The PDK used here is ASAP7 with modified .lib files: the timing, capacitance and power values were changed, while the .lef, .gds and wire RC files are unchanged. All results below are for the modified .lib, and differ from what the original PDK gives.

## config.mk

```make
export PLATFORM = asap7
export DESIGN_NAME = uart_rx_flat
export DESIGN_NICKNAME = d
export VERILOG_FILES = /design/src/rtl/uart_rx_if.sv /design/src/rtl/uart_rx.sv /design/src/flat_wrapper.sv
export SDC_FILE = /design/constraint.sdc
export NUM_CORES = 1
export LEC_CHECK = 0
export BUFFER_PORTS_ARGS = -buffer_cell BUFx2_ASAP7_75t_R
export CORE_ASPECT_RATIO = 0.7
export CORE_MARGIN = 1.5
export CORE_UTILIZATION = 25
export CORNER = WC
export DETAILED_ROUTE_END_ITERATION = 10
export GPL_ROUTABILITY_DRIVEN = 1
export SLEW_MARGIN = 10
export SYNTH_ARGS = -nofsm -noshare
export SYNTH_HDL_FRONTEND = slang
export SYNTH_SLANG_ARGS = --single-unit
export WC_NLDM_LIB_FILES = /design/modified/asap7sc7p5t_AO_RVT_SS_nldm_211120.lib /design/modified/asap7sc7p5t_INVBUF_RVT_SS_nldm_220122.lib /design/modified/asap7sc7p5t_OA_RVT_SS_nldm_211120.lib /design/modified/asap7sc7p5t_SIMPLE_RVT_SS_nldm_211120.lib /design/modified/asap7sc7p5t_SEQ_RVT_SS_nldm_220123.lib
```

## constraint.sdc

```tcl
# times in ps, capacitances in fF
create_clock -name clk -period 373 [get_ports clk]
set_input_delay 18.65 -clock clk [delete_from_list [all_inputs] [get_ports clk]]
set_output_delay 18.65 -clock clk [all_outputs]
set_load 2 [all_outputs]
```

## src/rtl/uart_rx_if.sv

```systemverilog
// rtl/uart_rx_if.sv - consumer-side handshake between uart_rx and its reader
interface uart_rx_if;
    logic       clr_rdy;
    logic [7:0] rx_data;
    logic       rdy;
    logic       frame_err;
    logic       overrun;

    modport master (
        input  clr_rdy,
        output rx_data,
        output rdy,
        output frame_err,
        output overrun
    );

    modport slave (
        output clr_rdy,
        input  rx_data,
        input  rdy,
        input  frame_err,
        input  overrun
    );
endinterface

```

## src/rtl/uart_rx.sv

```systemverilog
// rtl/uart_rx.sv - 8N1 UART receiver, oversampled with a 3-sample majority vote
module uart_rx #(
    parameter int OVERSAMPLE = 16
) (
    input  logic      clk,
    input  logic      rst,
    input  logic      RX,
    input  logic      brg_en,
    uart_rx_if.master bus
);
    localparam int TW  = $clog2(OVERSAMPLE);
    localparam int MID = OVERSAMPLE / 2;
    localparam logic [TW-1:0] T_PRE  = TW'(MID - 1);
    localparam logic [TW-1:0] T_MID  = TW'(MID);
    localparam logic [TW-1:0] T_POST = TW'(MID + 1);
    localparam logic [TW-1:0] T_LAST = TW'(OVERSAMPLE - 1);

    typedef enum logic [2:0] {S_IDLE, S_START, S_DATA, S_STOP, S_BREAK} state_t;

    state_t        state_q, state_d;
    logic          sync1_q, sync2_q;
    logic [TW-1:0] tick_q, tick_d;
    logic [2:0]    bit_q, bit_d;
    logic [7:0]    shift_q, shift_d;
    logic [1:0]    smp_q, smp_d;
    logic [7:0]    data_q, data_d;
    logic          rdy_q, rdy_d;
    logic          ferr_q, ferr_d;
    logic          ovr_q, ovr_d;

    logic rx_s, tick_en, decide, boundary, vote;

    assign rx_s     = sync2_q;
    assign tick_en  = brg_en && (state_q != S_IDLE) && (state_q != S_BREAK);
    assign decide   = tick_en && (tick_q == T_POST);
    assign boundary = tick_en && (tick_q == T_LAST);
    // Third sample is taken live on the decision tick rather than registered.
    assign vote     = (smp_q[0] & smp_q[1]) | (smp_q[0] & rx_s) | (smp_q[1] & rx_s);

    always_ff @(posedge clk) begin
        if (rst) begin
            state_q <= S_IDLE;
            sync1_q <= 1'b1;
            sync2_q <= 1'b1;
            tick_q  <= '0;
            bit_q   <= '0;
            shift_q <= '0;
            smp_q   <= '0;
            data_q  <= '0;
            rdy_q   <= 1'b0;
            ferr_q  <= 1'b0;
            ovr_q   <= 1'b0;
        end else begin
            state_q <= state_d;
            sync1_q <= RX;
            sync2_q <= sync1_q;
            tick_q  <= tick_d;
            bit_q   <= bit_d;
            shift_q <= shift_d;
            smp_q   <= smp_d;
            data_q  <= data_d;
            rdy_q   <= rdy_d;
            ferr_q  <= ferr_d;
            ovr_q   <= ovr_d;
        end
    end

    always_comb begin
        state_d = state_q;
        case (state_q)
            S_IDLE:  if (!rx_s) state_d = S_START;
            S_START: begin
                if (decide && vote) state_d = S_IDLE;
                else if (boundary)  state_d = S_DATA;
            end
            S_DATA:  if (boundary && bit_q == 3'd7) state_d = S_STOP;
            // Leave at mid-stop so a back-to-back start edge is still caught.
            S_STOP:  if (decide) state_d = vote ? S_IDLE : S_BREAK;
            S_BREAK: if (rx_s) state_d = S_IDLE;
            default: state_d = S_IDLE;
        endcase
    end

    always_comb begin
        tick_d  = tick_q;
        bit_d   = bit_q;
        shift_d = shift_q;
        smp_d   = smp_q;
        data_d  = data_q;
        rdy_d   = rdy_q  & ~bus.clr_rdy;
        ferr_d  = ferr_q & ~bus.clr_rdy;
        ovr_d   = ovr_q  & ~bus.clr_rdy;

        if (state_d == S_IDLE || state_d == S_BREAK)
            tick_d = '0;
        else if (tick_en)
            tick_d = (tick_q == T_LAST) ? '0 : tick_q + 1'b1;

        if (tick_en && tick_q == T_PRE) smp_d[0] = rx_s;
        if (tick_en && tick_q == T_MID) smp_d[1] = rx_s;

        if (state_q == S_START && boundary) bit_d = 3'd0;
        if (state_q == S_DATA  && boundary) bit_d = bit_q + 3'd1;
        if (state_q == S_DATA  && decide)   shift_d = {vote, shift_q[7:1]};

        // Set events override a same-cycle clear.
        if (state_q == S_STOP && decide) begin
            if (!vote) begin
                ferr_d = 1'b1;
            end else if (!rdy_q || bus.clr_rdy) begin
                data_d = shift_q;
                rdy_d  = 1'b1;
            end else begin
                ovr_d = 1'b1;
            end
        end
    end

    assign bus.rx_data   = data_q;
    assign bus.rdy       = rdy_q;
    assign bus.frame_err = ferr_q;
    assign bus.overrun   = ovr_q;
endmodule

```

## src/flat_wrapper.sv

```systemverilog
// flat-port wrapper written by rule: the top's interface ports become plain ports
module uart_rx_flat 
#(
    parameter int OVERSAMPLE = 16
)
  (clk, rst, RX, brg_en, bus_clr_rdy, bus_rx_data, bus_rdy, bus_frame_err, bus_overrun);
  uart_rx_if bus_i ();
  input  logic clk;
  input  logic rst;
  input  logic RX;
  input  logic brg_en;
  input wire logic [$bits(bus_i.clr_rdy)-1:0] bus_clr_rdy;
  output wire logic [$bits(bus_i.rx_data)-1:0] bus_rx_data;
  output wire logic [$bits(bus_i.rdy)-1:0] bus_rdy;
  output wire logic [$bits(bus_i.frame_err)-1:0] bus_frame_err;
  output wire logic [$bits(bus_i.overrun)-1:0] bus_overrun;
  assign bus_i.clr_rdy = bus_clr_rdy;
  assign bus_rx_data = bus_i.rx_data;
  assign bus_rdy = bus_i.rdy;
  assign bus_frame_err = bus_i.frame_err;
  assign bus_overrun = bus_i.overrun;
  uart_rx #(.OVERSAMPLE(OVERSAMPLE)) u_core (.clk(clk), .rst(rst), .RX(RX), .brg_en(brg_en), .bus(bus_i));
endmodule
```

## asap7_excerpts/config.mk

```make
# Some lines of asap7/config.mk
# The design's config.mk overrides what is set with ?=.
export DONT_USE_CELLS          = *x1p*_ASAP7* *xp*_ASAP7*
export DONT_USE_CELLS          += SDF* ICG*
export MIN_ROUTING_LAYER       ?= M2
export MIN_CLK_ROUTING_LAYER   ?= M4
export MAX_ROUTING_LAYER       ?= M7
```

## asap7_excerpts/tech.lef

```lef
# Some lines of asap7/lef/asap7_tech_1x_201209.lef
LAYER M1
  TYPE ROUTING ;
  DIRECTION VERTICAL ;
  PITCH 0.036 ;
  WIDTH 0.018 ;
END M1
LAYER M2
  TYPE ROUTING ;
  DIRECTION HORIZONTAL ;
  WIDTH 0.018 ;
  PITCH 0.045 0.036 ;
END M2
LAYER M3
  TYPE ROUTING ;
  DIRECTION VERTICAL ;
  PITCH 0.036 ;
  WIDTH 0.018 ;
END M3
LAYER M4
  TYPE ROUTING ;
  DIRECTION HORIZONTAL ;
  PITCH 0.048 ;
  WIDTH 0.024 ;
END M4
LAYER M5
  TYPE ROUTING ;
  DIRECTION VERTICAL ;
  PITCH 0.048 ;
  WIDTH 0.024 ;
END M5
LAYER M6
  TYPE ROUTING ;
  DIRECTION HORIZONTAL ;
  PITCH 0.064 ;
  WIDTH 0.032 ;
END M6
LAYER M7
  TYPE ROUTING ;
  DIRECTION VERTICAL ;
  PITCH 0.064 ;
  WIDTH 0.032 ;
  TYPE ROUTING ;
  DIRECTION VERTICAL ;
END M7
# Some lines of asap7/lef/asap7sc7p5t_28_R_1x_220121a.lef
SITE asap7sc7p5t
  CLASS CORE ;
  SIZE 0.054 BY 0.270 ;
END asap7sc7p5t
```

## asap7_excerpts/setRC.tcl

```tcl
# Some lines of asap7/setRC.tcl
# kohm/um and fF/um, for estimates until the routed wires are extracted.
set_layer_rc -layer M2 -resistance 4.62311E-02 -capacitance 1.84542E-01
set_layer_rc -layer M3 -resistance 3.63251E-02 -capacitance 1.53955E-01
set_layer_rc -layer M4 -resistance 2.03083E-02 -capacitance 1.89434E-01
set_layer_rc -layer M5 -resistance 1.93005E-02 -capacitance 1.71593E-01
set_layer_rc -layer M6 -resistance 1.18619E-02 -capacitance 1.76146E-01
set_layer_rc -layer M7 -resistance 1.25311E-02 -capacitance 1.47030E-01
set_wire_rc -signal -resistance 3.23151E-02 -capacitance 1.73323E-01
set_wire_rc -clock -resistance 5.13971E-02 -capacitance 1.44549E-01
```

## asap7_excerpts/modified/cells.lib

```liberty
/* modified .lib (not the original values) */
/* An excerpt, not the whole library; the values are the modified ones that the flow read. It holds,
   for a selection of cell families, the type with the most total area after synthesis of the first
   run. It also covers part of the worst setup path after synthesis of the first run. Some of that
   path's arcs have their delay table, with only the index points near the path's slews and loads.
   Where several tables fit an arc's edges, the slowest sets its delay; tables that set no delay on
   this path are left out. The other tables are samples, cut to their first index points. Units and
   nominal conditions, the same in each file, are given once. Everything else is left out. */
/* /design/modified/asap7sc7p5t_AO_RVT_SS_nldm_211120.lib (modified) */
library (asap7sc7p5t_AO_RVT_SS_nldm_211120) {
  delay_model : table_lookup;
  capacitive_load_unit (1,ff);
  leakage_power_unit : "1pW";
  time_unit : "1ps";
  voltage_unit : "1V";
  nom_voltage : 0.63;
  lu_table_template (delay_template_7x7_x1) {
    variable_1 : input_net_transition;
    variable_2 : total_output_net_capacitance;
  }
  cell (AO22x1_ASAP7_75t_R) {
    area : 0.13122;
    leakage_power () {
      value : 1041.98;
    }
    pin (Y) {
      direction : output;
      function : "(A1 * A2) + (B1 * B2)";
      timing () {
        related_pin : "A1";
        timing_sense : positive_unate;
        timing_type : combinational;
        cell_rise (delay_template_7x7_x1) {
          index_1 ("5, 10, 20");
          index_2 ("0.72, 1.44");
          values ( \
            "29.1329, 34.559", \
            "30.4294, 35.855", \
            "32.9019, 38.3217" \
          );
        }
      }
    }
    pin (A1) {
      direction : input;
      capacitance : 0.416898;
    }
    pin (A2) {
      direction : input;
      capacitance : 0.456815;
    }
    pin (B1) {
      direction : input;
      capacitance : 0.443772;
    }
    pin (B2) {
      direction : input;
      capacitance : 0.474457;
    }
  }
}
/* /design/modified/asap7sc7p5t_INVBUF_RVT_SS_nldm_220122.lib (modified) */
library (asap7sc7p5t_INVBUF_RVT_SS_nldm_211120) {
  lu_table_template (delay_template_7x7_x1) {
    variable_1 : input_net_transition;
    variable_2 : total_output_net_capacitance;
  }
  cell (BUFx2_ASAP7_75t_R) {
    area : 0.0729;
    leakage_power () {
      value : 1112.68;
    }
    pin (Y) {
      direction : output;
      function : "A";
    }
    pin (A) {
      direction : input;
      capacitance : 0.663515;
    }
  }
  cell (BUFx6f_ASAP7_75t_R) {
    area : 0.1458;
    pin (Y) {
      direction : output;
      function : "A";
      timing () {
        related_pin : "A";
        timing_sense : positive_unate;
        timing_type : combinational;
        cell_fall (delay_template_7x7_x1) {
          index_1 ("20, 40, 80");
          index_2 ("5.76, 11.52, 23.04");
          values ( \
            "26.7198, 31.4056, 39.7016", \
            "32.4498, 37.1111, 45.3775", \
            "41.072, 46.0114, 54.4684" \
          );
        }
      }
    }
    pin (A) {
      direction : input;
      capacitance : 1.4662;
    }
  }
  cell (INVx1_ASAP7_75t_R) {
    area : 0.04374;
    leakage_power () {
      value : 466.724;
    }
    pin (Y) {
      direction : output;
      function : "!A";
      timing () {
        related_pin : "A";
        timing_sense : negative_unate;
        timing_type : combinational;
        cell_rise (delay_template_7x7_x1) {
          index_1 ("5, 10, 20");
          index_2 ("0.72, 1.44");
          values ( \
            "7.7501, 11.4062", \
            "9.13029, 12.8116", \
            "11.8638, 15.6225" \
          );
        }
      }
    }
    pin (A) {
      direction : input;
      capacitance : 0.735033;
    }
  }
}
/* /design/modified/asap7sc7p5t_OA_RVT_SS_nldm_211120.lib (modified) */
library (asap7sc7p5t_OA_RVT_SS_nldm_211120) {
  lu_table_template (delay_template_7x7_x1) {
    variable_1 : input_net_transition;
    variable_2 : total_output_net_capacitance;
  }
  power_lut_template (power_template_7x7_x1) {
    variable_1 : input_transition_time;
    variable_2 : total_output_net_capacitance;
  }
  cell (OA211x2_ASAP7_75t_R) {
    area : 0.11664;
    leakage_power () {
      value : 2289.61;
    }
    pin (Y) {
      direction : output;
      function : "(A1 * B * C) + (A2 * B * C)";
      timing () {
        related_pin : "B";
        timing_sense : positive_unate;
        timing_type : combinational;
        when : "(A1 * !A2 * C)";
        cell_rise (delay_template_7x7_x1) {
          index_1 ("5, 10, 20");
          index_2 ("1.44, 2.88");
          values ( \
            "32.6429, 38.0989", \
            "33.8176, 39.2964", \
            "36.0373, 41.5105" \
          );
        }
      }
      internal_power () {
        related_pin : "C";
        when : "(!A1 * A2 * B)";
        rise_power (power_template_7x7_x1) {
          index_1 ("5, 10, 20");
          index_2 ("1.44, 2.88");
          values ( \
            "0.165835, 0.17018", \
            "0.165055, 0.169413", \
            "0.163682, 0.168386" \
          );
        }
      }
    }
    pin (A1) {
      direction : input;
      capacitance : 0.49777;
    }
    pin (A2) {
      direction : input;
      capacitance : 0.529543;
    }
    pin (B) {
      direction : input;
      capacitance : 0.401436;
    }
    pin (C) {
      direction : input;
      capacitance : 0.412672;
    }
  }
}
/* /design/modified/asap7sc7p5t_SIMPLE_RVT_SS_nldm_211120.lib (modified) */
library (asap7sc7p5t_SIMPLE_RVT_SS_nldm_211120) {
  lu_table_template (delay_template_7x7_x1) {
    variable_1 : input_net_transition;
    variable_2 : total_output_net_capacitance;
  }
  power_lut_template (power_template_7x7_x1) {
    variable_1 : input_transition_time;
    variable_2 : total_output_net_capacitance;
  }
  cell (AND2x4_ASAP7_75t_R) {
    area : 0.1458;
    pin (Y) {
      direction : output;
      function : "(A * B)";
      timing () {
        related_pin : "B";
        timing_sense : positive_unate;
        timing_type : combinational;
        cell_fall (delay_template_7x7_x1) {
          index_1 ("80, 160");
          index_2 ("2.88, 5.76");
          values ( \
            "35.7359, 39.2178", \
            "46.0851, 49.9832" \
          );
        }
      }
    }
    pin (A) {
      direction : input;
      capacitance : 0.838475;
    }
    pin (B) {
      direction : input;
      capacitance : 0.805088;
    }
  }
  cell (AND3x1_ASAP7_75t_R) {
    area : 0.08748;
    leakage_power () {
      value : 1055.46;
    }
    pin (Y) {
      direction : output;
      function : "(A * B * C)";
    }
    pin (A) {
      direction : input;
      capacitance : 0.482828;
    }
    pin (B) {
      direction : input;
      capacitance : 0.449797;
    }
    pin (C) {
      direction : input;
      capacitance : 0.449102;
    }
  }
  cell (MAJx2_ASAP7_75t_R) {
    area : 0.13122;
    leakage_power () {
      value : 1991.08;
    }
    pin (Y) {
      direction : output;
      function : "(A * B) + (A * C) + (B * C)";
      timing () {
        related_pin : "A";
        timing_sense : positive_unate;
        timing_type : combinational;
        cell_rise (delay_template_7x7_x1) {
          index_1 ("5, 10, 20");
          index_2 ("1.44, 2.88, 5.76");
          values ( \
            "35.8323, 42.4874, 54.0122", \
            "37.556, 44.1926, 55.7314", \
            "41.1687, 47.7908, 59.3076" \
          );
        }
      }
    }
    pin (A) {
      direction : input;
      capacitance : 0.566998;
    }
    pin (B) {
      direction : input;
      capacitance : 1.06715;
    }
    pin (C) {
      direction : input;
      capacitance : 0.900273;
    }
  }
  cell (NAND2x1_ASAP7_75t_R) {
    area : 0.08748;
    leakage_power () {
      value : 989.303;
    }
    pin (Y) {
      direction : output;
      function : "(!A) + (!B)";
      timing () {
        related_pin : "B";
        timing_sense : negative_unate;
        timing_type : combinational;
        cell_rise (delay_template_7x7_x1) {
          index_1 ("10, 20");
          index_2 ("0.72, 1.44, 2.88");
          values ( \
            "9.63316, 13.0502, 19.5704", \
            "12.1081, 15.4006, 21.9882" \
          );
        }
      }
      internal_power () {
        related_pin : "B";
        rise_power (power_template_7x7_x1) {
          index_1 ("5, 10");
          index_2 ("0.72, 1.44");
          values ( \
            "0.266314, 0.274644", \
            "0.255377, 0.265807" \
          );
        }
      }
    }
    pin (A) {
      direction : input;
      capacitance : 1.05438;
    }
    pin (B) {
      direction : input;
      capacitance : 1.05387;
    }
  }
  cell (NOR2x1_ASAP7_75t_R) {
    area : 0.08748;
    leakage_power () {
      value : 852.094;
    }
    pin (Y) {
      direction : output;
      function : "(!A * !B)";
      timing () {
        related_pin : "A";
        timing_sense : negative_unate;
        timing_type : combinational;
        cell_rise (delay_template_7x7_x1) {
          index_1 ("5, 10, 20");
          index_2 ("0.72, 1.44");
          values ( \
            "18.1281, 24.1732", \
            "20.2498, 26.3398", \
            "23.9229, 30.0583" \
          );
        }
      }
    }
    pin (A) {
      direction : input;
      capacitance : 0.836782;
    }
    pin (B) {
      direction : input;
      capacitance : 0.850532;
    }
  }
  cell (OR3x1_ASAP7_75t_R) {
    area : 0.08748;
    leakage_power () {
      value : 1189.72;
    }
    pin (Y) {
      direction : output;
      function : "(A) + (B) + (C)";
    }
    pin (A) {
      direction : input;
      capacitance : 0.724916;
    }
    pin (B) {
      direction : input;
      capacitance : 0.674392;
    }
    pin (C) {
      direction : input;
      capacitance : 0.67508;
    }
  }
  cell (OR4x1_ASAP7_75t_R) {
    area : 0.10206;
    pin (Y) {
      direction : output;
      function : "(A) + (B) + (C) + (D)";
      timing () {
        related_pin : "A";
        timing_sense : positive_unate;
        timing_type : combinational;
        cell_fall (delay_template_7x7_x1) {
          index_1 ("5, 10, 20");
          index_2 ("1.44, 2.88");
          values ( \
            "42.3916, 49.9351", \
            "42.7363, 50.3099", \
            "44.0053, 51.585" \
          );
        }
      }
    }
    pin (A) {
      direction : input;
      capacitance : 0.731264;
    }
    pin (B) {
      direction : input;
      capacitance : 0.673042;
    }
    pin (C) {
      direction : input;
      capacitance : 0.667726;
    }
    pin (D) {
      direction : input;
      capacitance : 0.692929;
    }
  }
  cell (XNOR2x2_ASAP7_75t_R) {
    area : 0.16038;
    leakage_power () {
      value : 3017.56;
    }
    pin (Y) {
      direction : output;
      function : "(A * B) + (!A * !B)";
      timing () {
        related_pin : "A";
        timing_sense : positive_unate;
        timing_type : combinational;
        when : "B";
        cell_rise (delay_template_7x7_x1) {
          index_1 ("5, 10, 20");
          index_2 ("1.44, 2.88, 5.76");
          values ( \
            "23.8472, 28.2482, 35.8523", \
            "24.8368, 29.2394, 36.8443", \
            "26.7874, 31.1819, 38.7892" \
          );
        }
      }
    }
    pin (A) {
      direction : input;
      capacitance : 1.07361;
    }
    pin (B) {
      direction : input;
      capacitance : 1.02196;
    }
  }
}
/* /design/modified/asap7sc7p5t_SEQ_RVT_SS_nldm_220123.lib (modified) */
library (asap7sc7p5t_SEQ_RVT_SS_nldm_220123) {
  lu_table_template (delay_template_7x7) {
    variable_1 : input_net_transition;
    variable_2 : total_output_net_capacitance;
  }
  power_lut_template (passive_power_template_7x1) {
    variable_1 : input_transition_time;
  }
  cell (DFFHQNx1_ASAP7_75t_R) {
    area : 0.2916;
    leakage_power () {
      value : 3053.79;
    }
    pin (QN) {
      direction : output;
      function : "IQN";
      timing () {
        related_pin : "CLK";
        timing_sense : non_unate;
        timing_type : rising_edge;
        cell_fall (delay_template_7x7) {
          index_1 ("5, 10, 20");
          index_2 ("2.88, 5.76");
          values ( \
            "108.395, 131.243", \
            "110.581, 133.435", \
            "114.912, 137.776" \
          );
        }
      }
    }
    pin (CLK) {
      direction : input;
      capacitance : 0.415373;
      internal_power () {
        when : "(!D * !QN)";
        fall_power (passive_power_template_7x1) {
          index_1 ("5, 10");
          values ( \
            "0.640849, 0.637863" \
          );
        }
      }
    }
    pin (D) {
      direction : input;
      capacitance : 0.487995;
    }
    ff (IQN,IQNN) {
      clocked_on : "CLK";
      next_state : "!D";
    }
  }
}
```

# results with the modified .lib
## Word-level counts from Yosys, hierarchy flattened

Index checks and enable logic that the tools add are counted.

- Word-level logic and storage cells: 74
- Bits in registers: 33
- Bits of input ports: 5
- Output and inout port bits: 11

- Bitwise gates (word level): 9
- Reduce and logical (&&, ||, !) cells: 21
- Muxes and demuxes: 19
- Equal/unequal tests: 11
- Add/sub/neg operators: 2

Operator list:

| kind | number |
|---|---|
| 3-bit two-way mux | 9 |
| 3-bit case mux with 5 select lines | 1 |
| 4-bit equality test (second input constant) | 3 |
| 1-bit logical AND | 12 |
| 3-bit equality test (second input constant) | 3 |
| 1-bit two-way mux | 8 |
| 1-bit bitwise AND | 6 |
| 3-bit by 2-bit equality test with 1-bit output (second input constant) | 2 |
| 3-bit logical NOT | 2 |
| 4-bit by 1-bit adder with 4-bit output (second input constant) | 1 |
| 4-bit by 3-bit equality test with 1-bit output (second input constant) | 1 |
| 4-bit two-way mux | 1 |
| 3-bit by 1-bit adder with 3-bit output (second input constant) | 1 |
| 3-bit by 1-bit equality test with 1-bit output (second input constant) | 1 |
| 3-bit != test (second input constant) | 1 |
| 3-bit AND reduction | 1 |
| 3-bit nonzero test | 1 |
| 1-bit logical OR | 2 |
| 1-bit bitwise OR | 2 |
| 2-bit nonzero test | 1 |
| 2-bit OR reduction | 1 |
| 1-bit logical NOT | 1 |
| 1-bit inverter | 1 |

## Depth between registers and ports, before layout

Gate-level depths: netlist of the first run.

- Word-level depth: 10
- Gate-level depth with buffers: 8
- Gate-level depth less buffers: 5

## Worst setup path before layout of the first run

OpenSTA, ideal clock, no wires.

- Path type: register to register
- From: reg u_core.state_q[1]
- To: reg u_core.data_q[4] (netlist: u_core.bus.rx_data[4])
- Period minus slack after synthesis: 417.6 ps
- Data required time: 339.0 ps
- Library setup time: 34.0 ps
- Stages on the path, launching flop included: 9
- Path buffers: 3
- Data arrival time: 383.6 ps
- Slack: -44.6 ps
- Cell sequence: DFFHQNx1 -> AND2x4 -> OR5x1 -> BUFx6f -> OR4x1 -> BUFx6f -> BUFx12f -> NAND2x1 -> OA211x2

- Word-level cells in the longest chain between the ends: 6
- Elaborated cells between the ends (all ways): 8
- Those cells by class: eq/ne (2); reduce/logical (6)

RTL lines:

| what | RTL line | text |
|---|---|---|
| from (decl) | uart_rx.sv:20 | `state_t state_q, state_d;` |
| from (signal assigned) | uart_rx.sv:54 | `state_q <= state_d;` |
| 3-bit nonzero test | uart_rx.sv:34 | `assign tick_en = brg_en && (state_q != S_IDLE) && (state_q != S_BREAK);` |
| 1-bit logical AND (2 in series) | uart_rx.sv:34 |  |
| 1-bit logical AND | uart_rx.sv:35 | `assign decide = tick_en && (tick_q == T_POST);` |
| 1-bit logical AND * | uart_rx.sv:107 | `if (state_q == S_STOP && decide) begin` |
| 3-bit AND reduction (no source line) * | -- |  |
| to (signal assigned) | uart_rx.sv:61 | `data_q <= data_d;` |
| to (decl) | uart_rx.sv:26 | `logic [7:0] data_q, data_d;` |

Mark *: on every way between the ends. The rest lies on a longest branch, timed or not.
A chain may end at the register's enable or synchronous reset.

## Worst setup path in the final report of the first run

- From: reg u_core.state_q[0]
- To: reg u_core.tick_q[1]

- Word-level cells in the longest chain between the ends: 10
- Elaborated cells between the ends (all ways): 24
- Those cells by class: eq/ne (6); mux (7); reduce/logical (11)

RTL lines:

| what | RTL line | text |
|---|---|---|
| 3-bit nonzero test | uart_rx.sv:34 |  |
| 1-bit logical AND (2 in series) | uart_rx.sv:34 |  |
| 1-bit logical AND (on tied branches) | uart_rx.sv:36, uart_rx.sv:35 |  |
| 3-bit two-way mux, or another cell as far along | uart_rx.sv:74 | `else if (boundary) state_d = S_DATA;` |
| 3-bit two-way mux (on tied branches) | uart_rx.sv:73, uart_rx.sv:76 |  |
| 3-bit case mux with 5 select lines | uart_rx.sv:70 | `case (state_q)` |
| 3-bit equality test / 3-bit logical NOT (equally long branches) | uart_rx.sv:94 | `if (state_d == S_IDLE \|\| state_d == S_BREAK)` |
| 1-bit logical OR | uart_rx.sv:94 |  |
| 2-bit OR reduction (no source line) | -- |  |
| to (signal assigned) | uart_rx.sv:57 | `tick_q <= tick_d;` |
| to (decl) | uart_rx.sv:22 | `logic [TW-1:0] tick_q, tick_d;` |

Parallel ways exist; a longest one is shown, timed or not.

## The excerpt's cells in the synthesized netlist of the first run

Instances and area:

| cell | number | area (um^2) |
|---|---|---|
| DFFHQNx1 | 33 | 9.623 |
| OA211x2 | 20 | 2.333 |
| NAND2x1 | 21 | 1.837 |
| INVx1 | 31 | 1.356 |
| AND3x1 | 10 | 0.875 |
| OR3x1 | 8 | 0.700 |
| NOR2x1 | 7 | 0.612 |
| XNOR2x2 | 2 | 0.321 |
| OR4x1 | 3 | 0.306 |
| BUFx2 | 4 | 0.292 |
| BUFx6f | 2 | 0.292 |
| AO22x1 | 2 | 0.262 |
| AND2x4 | 1 | 0.146 |
| MAJx2 | 1 | 0.131 |
| other types (14) | 27 | 3.120 |
| all cells | 172 | 22.205 |

## Slew, load and delay along the worst setup path after synthesis of the first run

OpenSTA, ideal clock, no wires.

- Path type: register to register
- Launch clock arrival: 0.0 ps

Arcs:

| cell | timing arc | edge in and out | input slew (ps) | load capacitance (fF) | arc delay (ps) |
|---|---|---|---|---|---|
| DFFHQNx1 | CLK -> QN | rise -> fall | 0.0 | 4.38 | 118.1 |
| AND2x4 | B -> Y | fall -> fall | 82.7 | 4.92 | 38.6 |
| OR5x1 | D -> Y | fall -> fall | 15.9 | 1.46 | 59.3 |
| BUFx6f | A -> Y | fall -> fall | 26.5 | 6.59 | 29.3 |
| OR4x1 | A -> Y | fall -> fall | 15.4 | 1.46 | 43.6 |
| BUFx6f | A -> Y | fall -> fall | 22.7 | 9.17 | 30.3 |
| BUFx12f | A -> Y | fall -> fall | 18.8 | 6.34 | 24.1 |
| NAND2x1 | B -> Y | fall -> rise | 11.1 | 0.40 | 8.4 |
| OA211x2 | B -> Y | rise -> rise | 18.5 | 0.49 | 32.1 |

- Data arrival time: 383.6 ps
- Data required time: 339.0 ps
- Slack: -44.6 ps

# results with the modified .lib
==> out/qor.csv, run 1 <==
stage,metric,value,unit
synthesis,yosys_warnings,1,
global_route,grt_max_degree,30,
critical_path,crit_arrival,430,ps
clocking,clk_pin_slew,25,ps
clocking,cts_buffer_depth,2,
placement,port_buffers,15,
global_route,grt_usage,3.098,%
routing,wire_per_inst,1.436,um
sta,max_slew_margin,34.24,%
job,cap_violations,0,
synthesis,syn_area,22.21,um^2
sta,setup_violations,0,
synthesis,ys_ff_latch,33,
clocking,numCtsBuffers,5,
sta,worst_pin_slew,210.4,ps
synthesis,synth_top_area_cell,DFFHQNx1,
clocking,cts-root-buf,BUFx4,
layout,syn_to_final_growth,19.44,%
routing,drc_errors,0,
layout,diodes,0,
floorplanning,core_area,84.91,um^2
global_route,grt_pass1_wl,631,um
routing,totalWireLength,382,um
synthesis,syn_inst,172,
critical_path,start_kind,register,
global_route,grt-ovfl-total,0,
synthesis,synth_comb_area_leader,simple AND/OR/NAND/NOR gates,
clocking,tritoncts,done,
pwr,irDropWorstVdd,3.758,mV
synthesis,synth_compound_area_share,18.98,%
sta,finalMaxSlewViolations,0,
critical_path,critPathCaptureType,register,
synthesis,synth_fa_ha_area_share,0.5909,%
routing,dr.pass1.iters,2,
synthesis,yosys_most_used_dff,DFFHQNx1,
critical_path,crit_fanout,5,
clocking,cts.sinks,33,
placement,dp_hpwl,282.2,um
floorplanning,rows,28,
synthesis,synth_top_area_share,43.34,%
clocking,htree_levels,2,
sta,report.final.hold_viol_count,0,
critical_path,cp.required,434,ps
layout,final_util,31.23,%
clocking,clk_latency,65,ps
synthesis,synthArstFlopShare,0,%
synthesis,synth_nets,177,
critical_path,r2r_slack,4,ps
routing,viasPerCell,5.722,
floorplanning,io_pins,16,
routing,vias,1522,
sta,period_needed,369.0,ps
sta,min_period_over_period,98.92,%
routing,drt-initial-drc-count,24,
sta,rsz0062_at_grt,yes,
placement,routabilityCongestion,0.5111,
worst_hold_path,hp-class,in -> reg,
run_status,status,"complete, no violations",
floorplanning,die_h,10.89,um
synthesis,ys_seq_area_share,43.34,%
synthesis,yosys.area_share.simple,25.74,%
floorplanning,dieArea,155.3,um^2
routing,postRouteAntennaNets,0,
layout,layout.nets,215,
critical_path,path_class,reg -> reg,
sta,clock.fmax,2710,MHz
global_route,grt_pass1_vias,1392,
synthesis,yosys.cell_types.count,28,
placement,place_area,25.12,um^2
floorplanning,start_util,26.15,%
floorplanning,dieWidth,14.26,um
pwr,p_per_area,7188,nW/um^2
synthesis,synth_area_leaders,"DFFHQNx1, OA211x2, NAND2x1",
layout,design_area,26.52,um^2
sta,skew,4.013,ps
synthesis,synth_xor_xnor_area_share,1.445,%
layout,drive_gt1_share,39.05,%
pwr,p_leak,300.2,nW
synthesis,synth.avg_cell_area,0.1291,um^2
clocking,cts_resized,0,
==> cells in the mapped netlist (all sizes together) (4+ instances only) <==
cell	instances
AND2	4
AND3	10
AND4	4
BUF	7
DFFHQN	33
INV	31
NAND2	21
NOR2	7
OA21	6
OA211	20
OR3	8
==> metal layers <==
metal,track usage (%),vias up,wire length (um)
M7,0,-,0
M6,0,0,0
M5,1.282,0,12
M4,1.148,9,23
M3,4.701,50,151
M2,8.145,811,194
M1,-,652,-
==> worst paths after layout <==
kind,cells past startpoint,to,start
setup / recovery,6,u_core.tick_q[1]$_SDFFE_PP0P_,u_core.state_q[0]$_SDFF_PP0_
hold / removal,4,u_core.tick_q[0]$_SDFFE_PP0P_,brg_en
setup reg to reg,6,u_core.tick_q[1]$_SDFFE_PP0P_,u_core.state_q[0]$_SDFF_PP0_
hold reg to reg,1,u_core.rx_s$_SDFF_PP1_,u_core.sync1_q$_SDFF_PP1_
==> kinds of logic (layout without fill, tap and decap cells) <==
| family | Yosys count | count (layout) |
|---|---|---|
| fa+ha+maj | 1 | 1 |
| flops | 33 | 33 |
| xor+xnor | 2 | 2 |
| compound gates | 36 | 36 |
| buf+inv | 38 | 76 |
| simple gates | 62 | 62 |
==> what timing repair did <==
item | 4_1_cts | 5_1_grt
setup buffers | 0 | 2
endpoints found under the setup margin | 0 | 6
endpoints found under the hold margin | 5 | 0
hold buffers | 8 | 0
==> layout by cell type, fill, tap and decap left out <==
master | synthesis | final
AND2x2 | 3 | 3
AND2x4 | 1 | 1
AND3x1 | 10 | 10
AND4x1 | 4 | 4
AO21x1 | 1 | 1
AO221x2 | 1 | 1
AO22x1 | 2 | 2
AO32x1 | 1 | 1
AOI211x1 | 1 | 1
AOI21x1 | 1 | 1
BUFx2 | 4 | 37
BUFx3 | 0 | 2
BUFx4 | 0 | 5
BUFx6f | 2 | 1
DFFHQNx1 | 33 | 33
INVx1 | 31 | 31
MAJx2 | 1 | 1
NAND2x1 | 21 | 21
NOR2x1 | 7 | 7
NOR3x1 | 1 | 1
OA211x2 | 20 | 20
OA21x2 | 6 | 6
OAI21x1 | 3 | 3
OR2x2 | 2 | 2
OR2x4 | 1 | 1
OR3x1 | 8 | 8
OR4x1 | 3 | 3
OR5x1 | 1 | 1
XNOR2x2 | 2 | 2
==> state kept, by name (all words and copies together) (netlist names) <==
register              flops
u_core.bus.rdy            1
u_core.tick_q             4
u_core.state_q            3
u_core.rx_s               1
u_core.bus.overrun        1
u_core.bit_q              3
u_core.smp_q              2
u_core.bus.rx_data        8
u_core.shift_q            8
u_core.bus.frame_err      1
u_core.sync1_q            1
==> layout make-up <==
cell class | instances | area [um^2]
Timing Repair Buffer | 38 | 2.858
Fill cell | 405 | 58.39
Inverter | 31 | 1.356
Multi-Input combinational cell | 101 | 10.38
Tap cell | 56 | 1.633
Sequential cell | 33 | 9.623
Clock buffer | 7 | 0.6707
==> worst max-delay path: stages, from the launching register on <==
cell and delay, ps:
DFFHQNx1 104, AND2x4 30, OR5x1 73, BUFx3 36
OA211x2 44, OR4x1 54, AND4x1 22
==> per-stage QoR <==
stage	hold WS (ps)	TNS, ps	total power, W	setup slack [ps]	std cells
2_1_floorplan	8.132	-286.5	0.0001267	-44.61	172
3_3_place_gp	44.72	0	0.0001286	8.386	249
3_5_place_dp	44.74	0	0.0001286	5.893	249
4_1_cts	2.116	0	0.0001917	0.9494	264
5_1_grt	2.965	-20.14	0.0001945	-5.284	266
6_report	4.523	0	0.0001906	4.031	266
==> power by group <==
part	leakage (nW)	switching [W]	internal, W	total [W]
Sequential	81.8	0.000000224	0.000118	0.000118
Combinational	212	0.00000369	0.00000428	0.00000818
Clock	6.26	0.0000259	0.0000386	0.0000645
Power figures use the tool's default switching activity.
==> inputs of run 2 (changes only) <==
--- a/config.mk
+++ b/config.mk
@@ -12,6 +12,8 @@
 export CORNER = WC
 export DETAILED_ROUTE_END_ITERATION = 10
 export GPL_ROUTABILITY_DRIVEN = 1
+export MAX_ROUTING_LAYER = M5
+export SETUP_SLACK_MARGIN = 30.0
 export SLEW_MARGIN = 10
 export SYNTH_ARGS = -nofsm -noshare
 export SYNTH_HDL_FRONTEND = slang
# results with the modified .lib
==> out/qor.csv, run 2 (synthesized netlist as in run 1, its figures left out) <==
stage,metric,value,unit,change
clocking,clk_pin_slew,25,ps,about the same
job,cap_violations,0,,unchanged
pwr,switching_share,15.69,%,+0.065 points
layout,diodes,0,,unchanged
floorplanning,core_area,84.91,um^2,unchanged
clocking,htree_levels,2,,unchanged
routing,dr.pass1.iters,2,,unchanged
routing,m2_length,199,um,+2.6%
critical_path,crit_fanout,5,,unchanged
sta,fin_setup_tns,0,ps,unchanged
pwr,p_per_area,7048,nW/um^2,-2.0%
layout,final_cell_mix,"BUFx2, DFFHQNx1, INVx1",,
routing,postRouteAntennaNets,0,,unchanged
critical_path,r2r_slack,11,ps,+7 ps
pwr,power,0.0001910,W,+0.20%
routing,dr_wl_m3,156,um,+3.3%
routing,m4_length,27,um,+17%
pwr,irDropWorstVdd,2.555,mV,-32%
layout,drive_gt1_share,41.01,%,+2.0 points
clocking,cts.sinks,33,,unchanged
clocking,tritoncts,done,,
sta,min_period_over_period,97.06,%,-1.9 points
routing,wire_per_inst,1.458,um,+1.5%
pwr,comb_power_share,4.4,%,about the same
pwr,intPower,0.0001607,W,+0.12%
critical_path,path_class,reg -> reg,,
sta,skew,4.397,ps,+0.3836 ps
run_status,status,"complete, no violations",,
floorplanning,dieArea,155.3,um^2,unchanged
clocking,clk_latency,65,ps,about the same
sta,worst_pin_slew,211.9,ps,+1.449 ps
sta,report.final.hold_viol_count,0,,unchanged
sta,setup_violations,0,,unchanged
routing,viasPerCell,5.960,,+4.2%
pwr,p_leak,309.6,nW,+3.1%
sta,max_slew_margin,33.78,%,-0.45 points
placement,dp_hpwl,271.2,um,-3.9%
worst_hold_path,hp-class,in -> reg,,
placement,routabilityCongestion,0.5510,,+7.8%
critical_path,cp.required,434,ps,about the same
placement,place_area,25.12,um^2,unchanged
floorplanning,start_util,26.15,%,unchanged
sta,clock.fmax,2762,MHz,+1.9%
clocking,numCtsBuffers,5,,unchanged
floorplanning,io_pins,16,,unchanged
sta,rsz0062_at_grt,yes,,
critical_path,critPathCaptureType,register,,
global_route,grt_pass1_wl,627,um,-0.63%
clocking,cts_buffer_depth,2,,unchanged
critical_path,crit_arrival,423,ps,-7 ps
global_route,grt-ovfl-total,0,,unchanged
pwr,clockPowerShare,33.8,%,about the same
sta,setup_slack,10.98,ps,+6.953 ps
layout,layoutNonFillerInstCount,273,,+2.6%
layout,final_common_cell,BUFx2,,
routing,vias,1627,,+6.9%
sta,period_needed,362.0,ps,-6.953 ps
pwr,p_switching,0.00002996,W,+0.62%
routing,drt-initial-drc-count,18,,-25%
routing,drc_errors,0,,unchanged
layout,layout.nets,222,,+3.3%
global_route,grt_usage,3.968,%,+0.87 points
layout,syn_to_final_growth,22.06,%,
pwr,seqPwrFrac,61.8,%,about the same
global_route,grt_max_degree,30,,unchanged
floorplanning,die_h,10.89,um,unchanged
critical_path,start_kind,register,,
sta,finalMaxSlewViolations,0,,unchanged
floorplanning,dieWidth,14.26,um,unchanged
routing,totalWireLength,398,um,+4.2%
clocking,cts-root-buf,BUFx4,,
placement,dp.cells,249,,unchanged
placement,place_worst_setup_slack,6.801,ps,+0.9084 ps
placement,port_buffers,15,,unchanged
global_route,grt_pass1_vias,1407,,+1.1%
layout,design_area,27.10,um^2,+2.2%
floorplanning,rows,28,,unchanged
[run 2: final cells by class]
type,instances,area (um^2)
Sequential cell,33,9.623
Multi-Input combinational cell,101,10.38
Inverter,31,1.356
Timing Repair Buffer,45,3.441
Fill cell,420,57.81
Clock buffer,7,0.6707
Tap cell,56,1.633
[run 2: power by group through the flow]
stage          sequential, W  combinational (W)  clock (W)
4_1_cts             0.000118         0.00000823  0.0000655
5_1_grt             0.000118         0.00000885  0.0000676
3_5_place_dp        0.000122         0.00000652          0
6_report            0.000118         0.00000849  0.0000645
2_1_floorplan       0.000122         0.00000446          0
3_3_place_gp        0.000122         0.00000649          0
[run 2: metal layers]
metal  global-route usage [%]  vias to the layer above  part of all wire, %
M7                          -                        -                    0
M6                          -                        0                    0
M5                      1.596                        0                  3.8
M4                      1.023                       13                  6.8
M3                      4.682                       79                   39
M2                      7.815                      869                   50
M1                          -                      666                    -
[run 2: final timing paths]
kind / from / to / cells past startpoint
setup reg to reg: u_core.state_q[1]$_SDFF_PP0_ / u_core.tick_q[1]$_SDFFE_PP0P_ / 6
setup / recovery: u_core.state_q[1]$_SDFF_PP0_ / u_core.tick_q[1]$_SDFFE_PP0P_ / 6
hold / removal: bus_clr_rdy / u_core.bus.rdy$_SDFF_PP0_ / 4
hold reg to reg: u_core.sync1_q$_SDFF_PP1_ / u_core.rx_s$_SDFF_PP1_ / 1
[run 2: worst max-delay path: stages (launching register included)]
cell and delay [ps]:
DFFHQNx1 103, AND2x4 30, OR5x1 69, BUFx3 35, OA211x2 44, OR4x1 54, AND4x1 22
[run 2: what timing repair did]
action / CTS / global route
hold buffers: 8 / 0
setup buffers: 6 / 2
endpoints found under the setup margin: 24 / 27
gates cloned: 0 / 1
pin swaps: 5 / 5
endpoints found under the hold margin: 6 / 0
resized for setup: 2 / 1
[run 2: stage by stage]
stage	hold WS [ps]	utilization, %
after CTS	4.168	31.64
final	4.932	31.92
after global routing	5.386	31.92
after floorplan	8.132	-
after global placement	44.60	29.58
after detailed placement	44.70	29.58
==> inputs of run 3 (changes only) <==
--- a/config.mk
+++ b/config.mk
@@ -10,6 +10,7 @@
 export CORE_MARGIN = 1.5
 export CORE_UTILIZATION = 25
 export CORNER = WC
+export CTS_BUF_LIST = BUFx4_ASAP7_75t_R BUFx8_ASAP7_75t_R
 export DETAILED_ROUTE_END_ITERATION = 10
 export GPL_ROUTABILITY_DRIVEN = 1
 export MAX_ROUTING_LAYER = M5
==> constraint.sdc (replaced) <==
# times in ps, capacitances in fF
create_clock -name clk -period 373 [get_ports clk]
set_input_delay 74.6 -clock clk [delete_from_list [all_inputs] [get_ports clk]]
set_output_delay 74.6 -clock clk [all_outputs]
set_load 2 [all_outputs]
# results with the modified .lib
==> out/qor.csv, run 3 (synthesized netlist as in run 1, its figures left out) <==
stage,metric,value,unit,change
floorplanning,start_util,26.15,%,unchanged
sta,finalHoldWorstSlack,24.39,ps,+19.45 ps
critical_path,r2r_start,u_core.tick_q[2]$_SDFFE_PP0P_,,
clocking,cts_hold_buf,0,,-8
pwr,intPower,0.0001589,W,-1.1%
sta,fin_setup_tns,0,ps,unchanged
global_route,grt_pass1_vias,1394,,-0.92%
critical_path,crit_fanout,4,,-1
layout,drive_gt1_share,39.13,%,-1.9 points
floorplanning,io_pins,16,,unchanged
critical_path,rr_worst_depth,6,,unchanged
routing,wire_per_inst,1.479,um,+1.5%
routing,vias,1544,,-5.1%
routing,drc_errors,0,,unchanged
global_route,grt_pass1_wl,645,um,+2.9%
clocking,cts-root-buf,BUFx4,,
floorplanning,rows,28,,unchanged
placement,routabilityCongestion,0.5536,,+0.47%
routing,dr.pass1.iters,4,,+2
critical_path,path_class,reg -> reg,,
pwr,irDropWorstVdd,2.446,mV,-4.2%
global_route,grt_max_degree,30,,unchanged
placement,dp_hpwl,277.1,um,+2.2%
clocking,htree_levels,2,,unchanged
floorplanning,die_h,10.89,um,unchanged
critical_path,critPathCaptureType,register,,
layout,final_cell_mix,"DFFHQNx1, INVx1, BUFx2",,
worst_hold_path,hold_start,RX,,
floorplanning,dieArea,155.3,um^2,unchanged
global_route,grt-ovfl-total,0,,unchanged
critical_path,start_kind,register,,
floorplanning,dieWidth,14.26,um,unchanged
sta,setup_violations,0,,unchanged
sta,skew,4.033,ps,-0.3641 ps
sta,min_period_over_period,96.70,%,-0.35 points
placement,port_buffers,15,,unchanged
sta,clock.fmax,2772,MHz,+0.36%
clocking,numCtsBuffers,5,,unchanged
sta,finalMaxSlewViolations,0,,unchanged
pwr,p_leak,304.9,nW,-1.5%
routing,postRouteAntennaNets,0,,unchanged
clocking,cts_buffer_depth,2,,unchanged
clocking,clk_pin_slew,26,ps,about the same
critical_path,crit_arrival,424,ps,about the same
pwr,clockPowerShare,34.5,%,+0.7 points
pwr,switching_share,16.53,%,+0.84 points
sta,rsz0062_at_grt,yes,,
global_route,grt_usage,4.132,%,+0.16 points
worst_hold_path,hp-class,in -> reg,,
clocking,tritoncts,done,,
pwr,p_per_area,7196,nW/um^2,+2.1%
routing,drt-initial-drc-count,25,,+7
clocking,cts.sinks,33,,unchanged
layout,diodes,0,,unchanged
pwr,seqPwrFrac,61.8,%,about the same
floorplanning,core_area,84.91,um^2,unchanged
sta,report.final.hold_viol_count,0,,unchanged
pwr,p_switching,0.00003153,W,+5.2%
layout,layout.nets,211,,-5.0%
sta,max_slew_margin,34.83,%,+1.0 points
routing,viasPerCell,5.871,,-1.5%
pwr,comb_power_share,3.6,%,-0.8 points
run_status,status,"complete, no violations",,
layout,final_common_cell,DFFHQNx1,,
sta,worst_pin_slew,208.6,ps,-3.334 ps
job,cap_violations,0,,unchanged
sta,period_needed,360.7,ps,-1.316 ps
layout,syn_to_final_growth,19.37,%,
critical_path,cp.required,437,ps,+3 ps
clocking,clk_latency,67,ps,about the same
routing,totalWireLength,389,um,-2.3%
worst_hold_path,hold_path_depth,2,,-2
critical_path,critPathLaunch,u_core.tick_q[2]$_SDFFE_PP0P_,,
## run 3: cell types whose count changed in the layout (fill, tap and decap cells not counted), sizes merged
cell	change
BUF	-12
INV	+2
## run 3: metal layers
layer	vias up	wire length [um]	track usage (%)
M1	645	-	-
M2	816	193	8.471
M3	69	149	4.566
M4	14	31	1.048
M5	0	14	1.701
M6	0	0	-
M7	-	0	-
## run 3: path summary, 6_finish.rpt
check / to / slack, ps
setup / recovery: u_core.tick_q[3]$_SDFFE_PP0P_ / 12
hold / removal: u_core.sync1_q$_SDFF_PP1_ / 24
setup reg to reg: u_core.tick_q[3]$_SDFFE_PP0P_ / 12
hold reg to reg: u_core.rx_s$_SDFF_PP1_ / 75
## run 3: critical path, stage by stage (launching register included)
cell and delay [ps]:
DFFHQNx1 109, BUFx3 36, OR4x1 50, OR3x1 38, OA211x2 49, OR4x1 53
AND3x1 22
## run 3: layout make-up
| type | instances | area [um^2] |
|---|---|---|
| clock buffer | 6 | 0.6124 |
| clock inverter | 2 | 0.1166 |
| fill | 414 | 58.41 |
| inverter | 31 | 1.356 |
| multi-input combinational | 101 | 10.51 |
| sequential | 33 | 9.623 |
| tap | 56 | 1.633 |
| timing repair buffer | 34 | 2.654 |
## run 3: repair_timing
action,CTS,global route
gates resized for setup,5,1
pin swaps,7,5
setup buffers,2,2
endpoints found under the setup margin,22,28
## run 3: metrics by stage
| step | worst slack, ps | std cells | util [%] | total power [W] | area, um^2 |
|---|---|---|---|---|---|
| 3_5_place_dp | 8.255 | 251 | 29.76 | 0.0001290 | 25.27 |
| 5_1_grt | 6.152 | 263 | 31.22 | 0.0001954 | 26.51 |
| 4_1_cts | 14.08 | 261 | 30.99 | 0.0001920 | 26.32 |
| 2_1_floorplan | -44.50 | 172 | - | 0.0001267 | 22.28 |
| 3_3_place_gp | 6.476 | 251 | 29.76 | 0.0001290 | 25.27 |
| 6_report | 12.30 | 263 | 31.22 | 0.0001907 | 26.51 |
## run 3: power by group through the flow
stage	Clock (W)	Combinational, W	Sequential (W)
floorplan	0	0.00000446	0.000122
global placement	0	0.00000696	0.000122
detailed placement	0	0.00000695	0.000122
CTS	0.0000671	0.00000695	0.000118
global route	0.0000703	0.00000724	0.000118
finish	0.0000659	0.00000692	0.000118
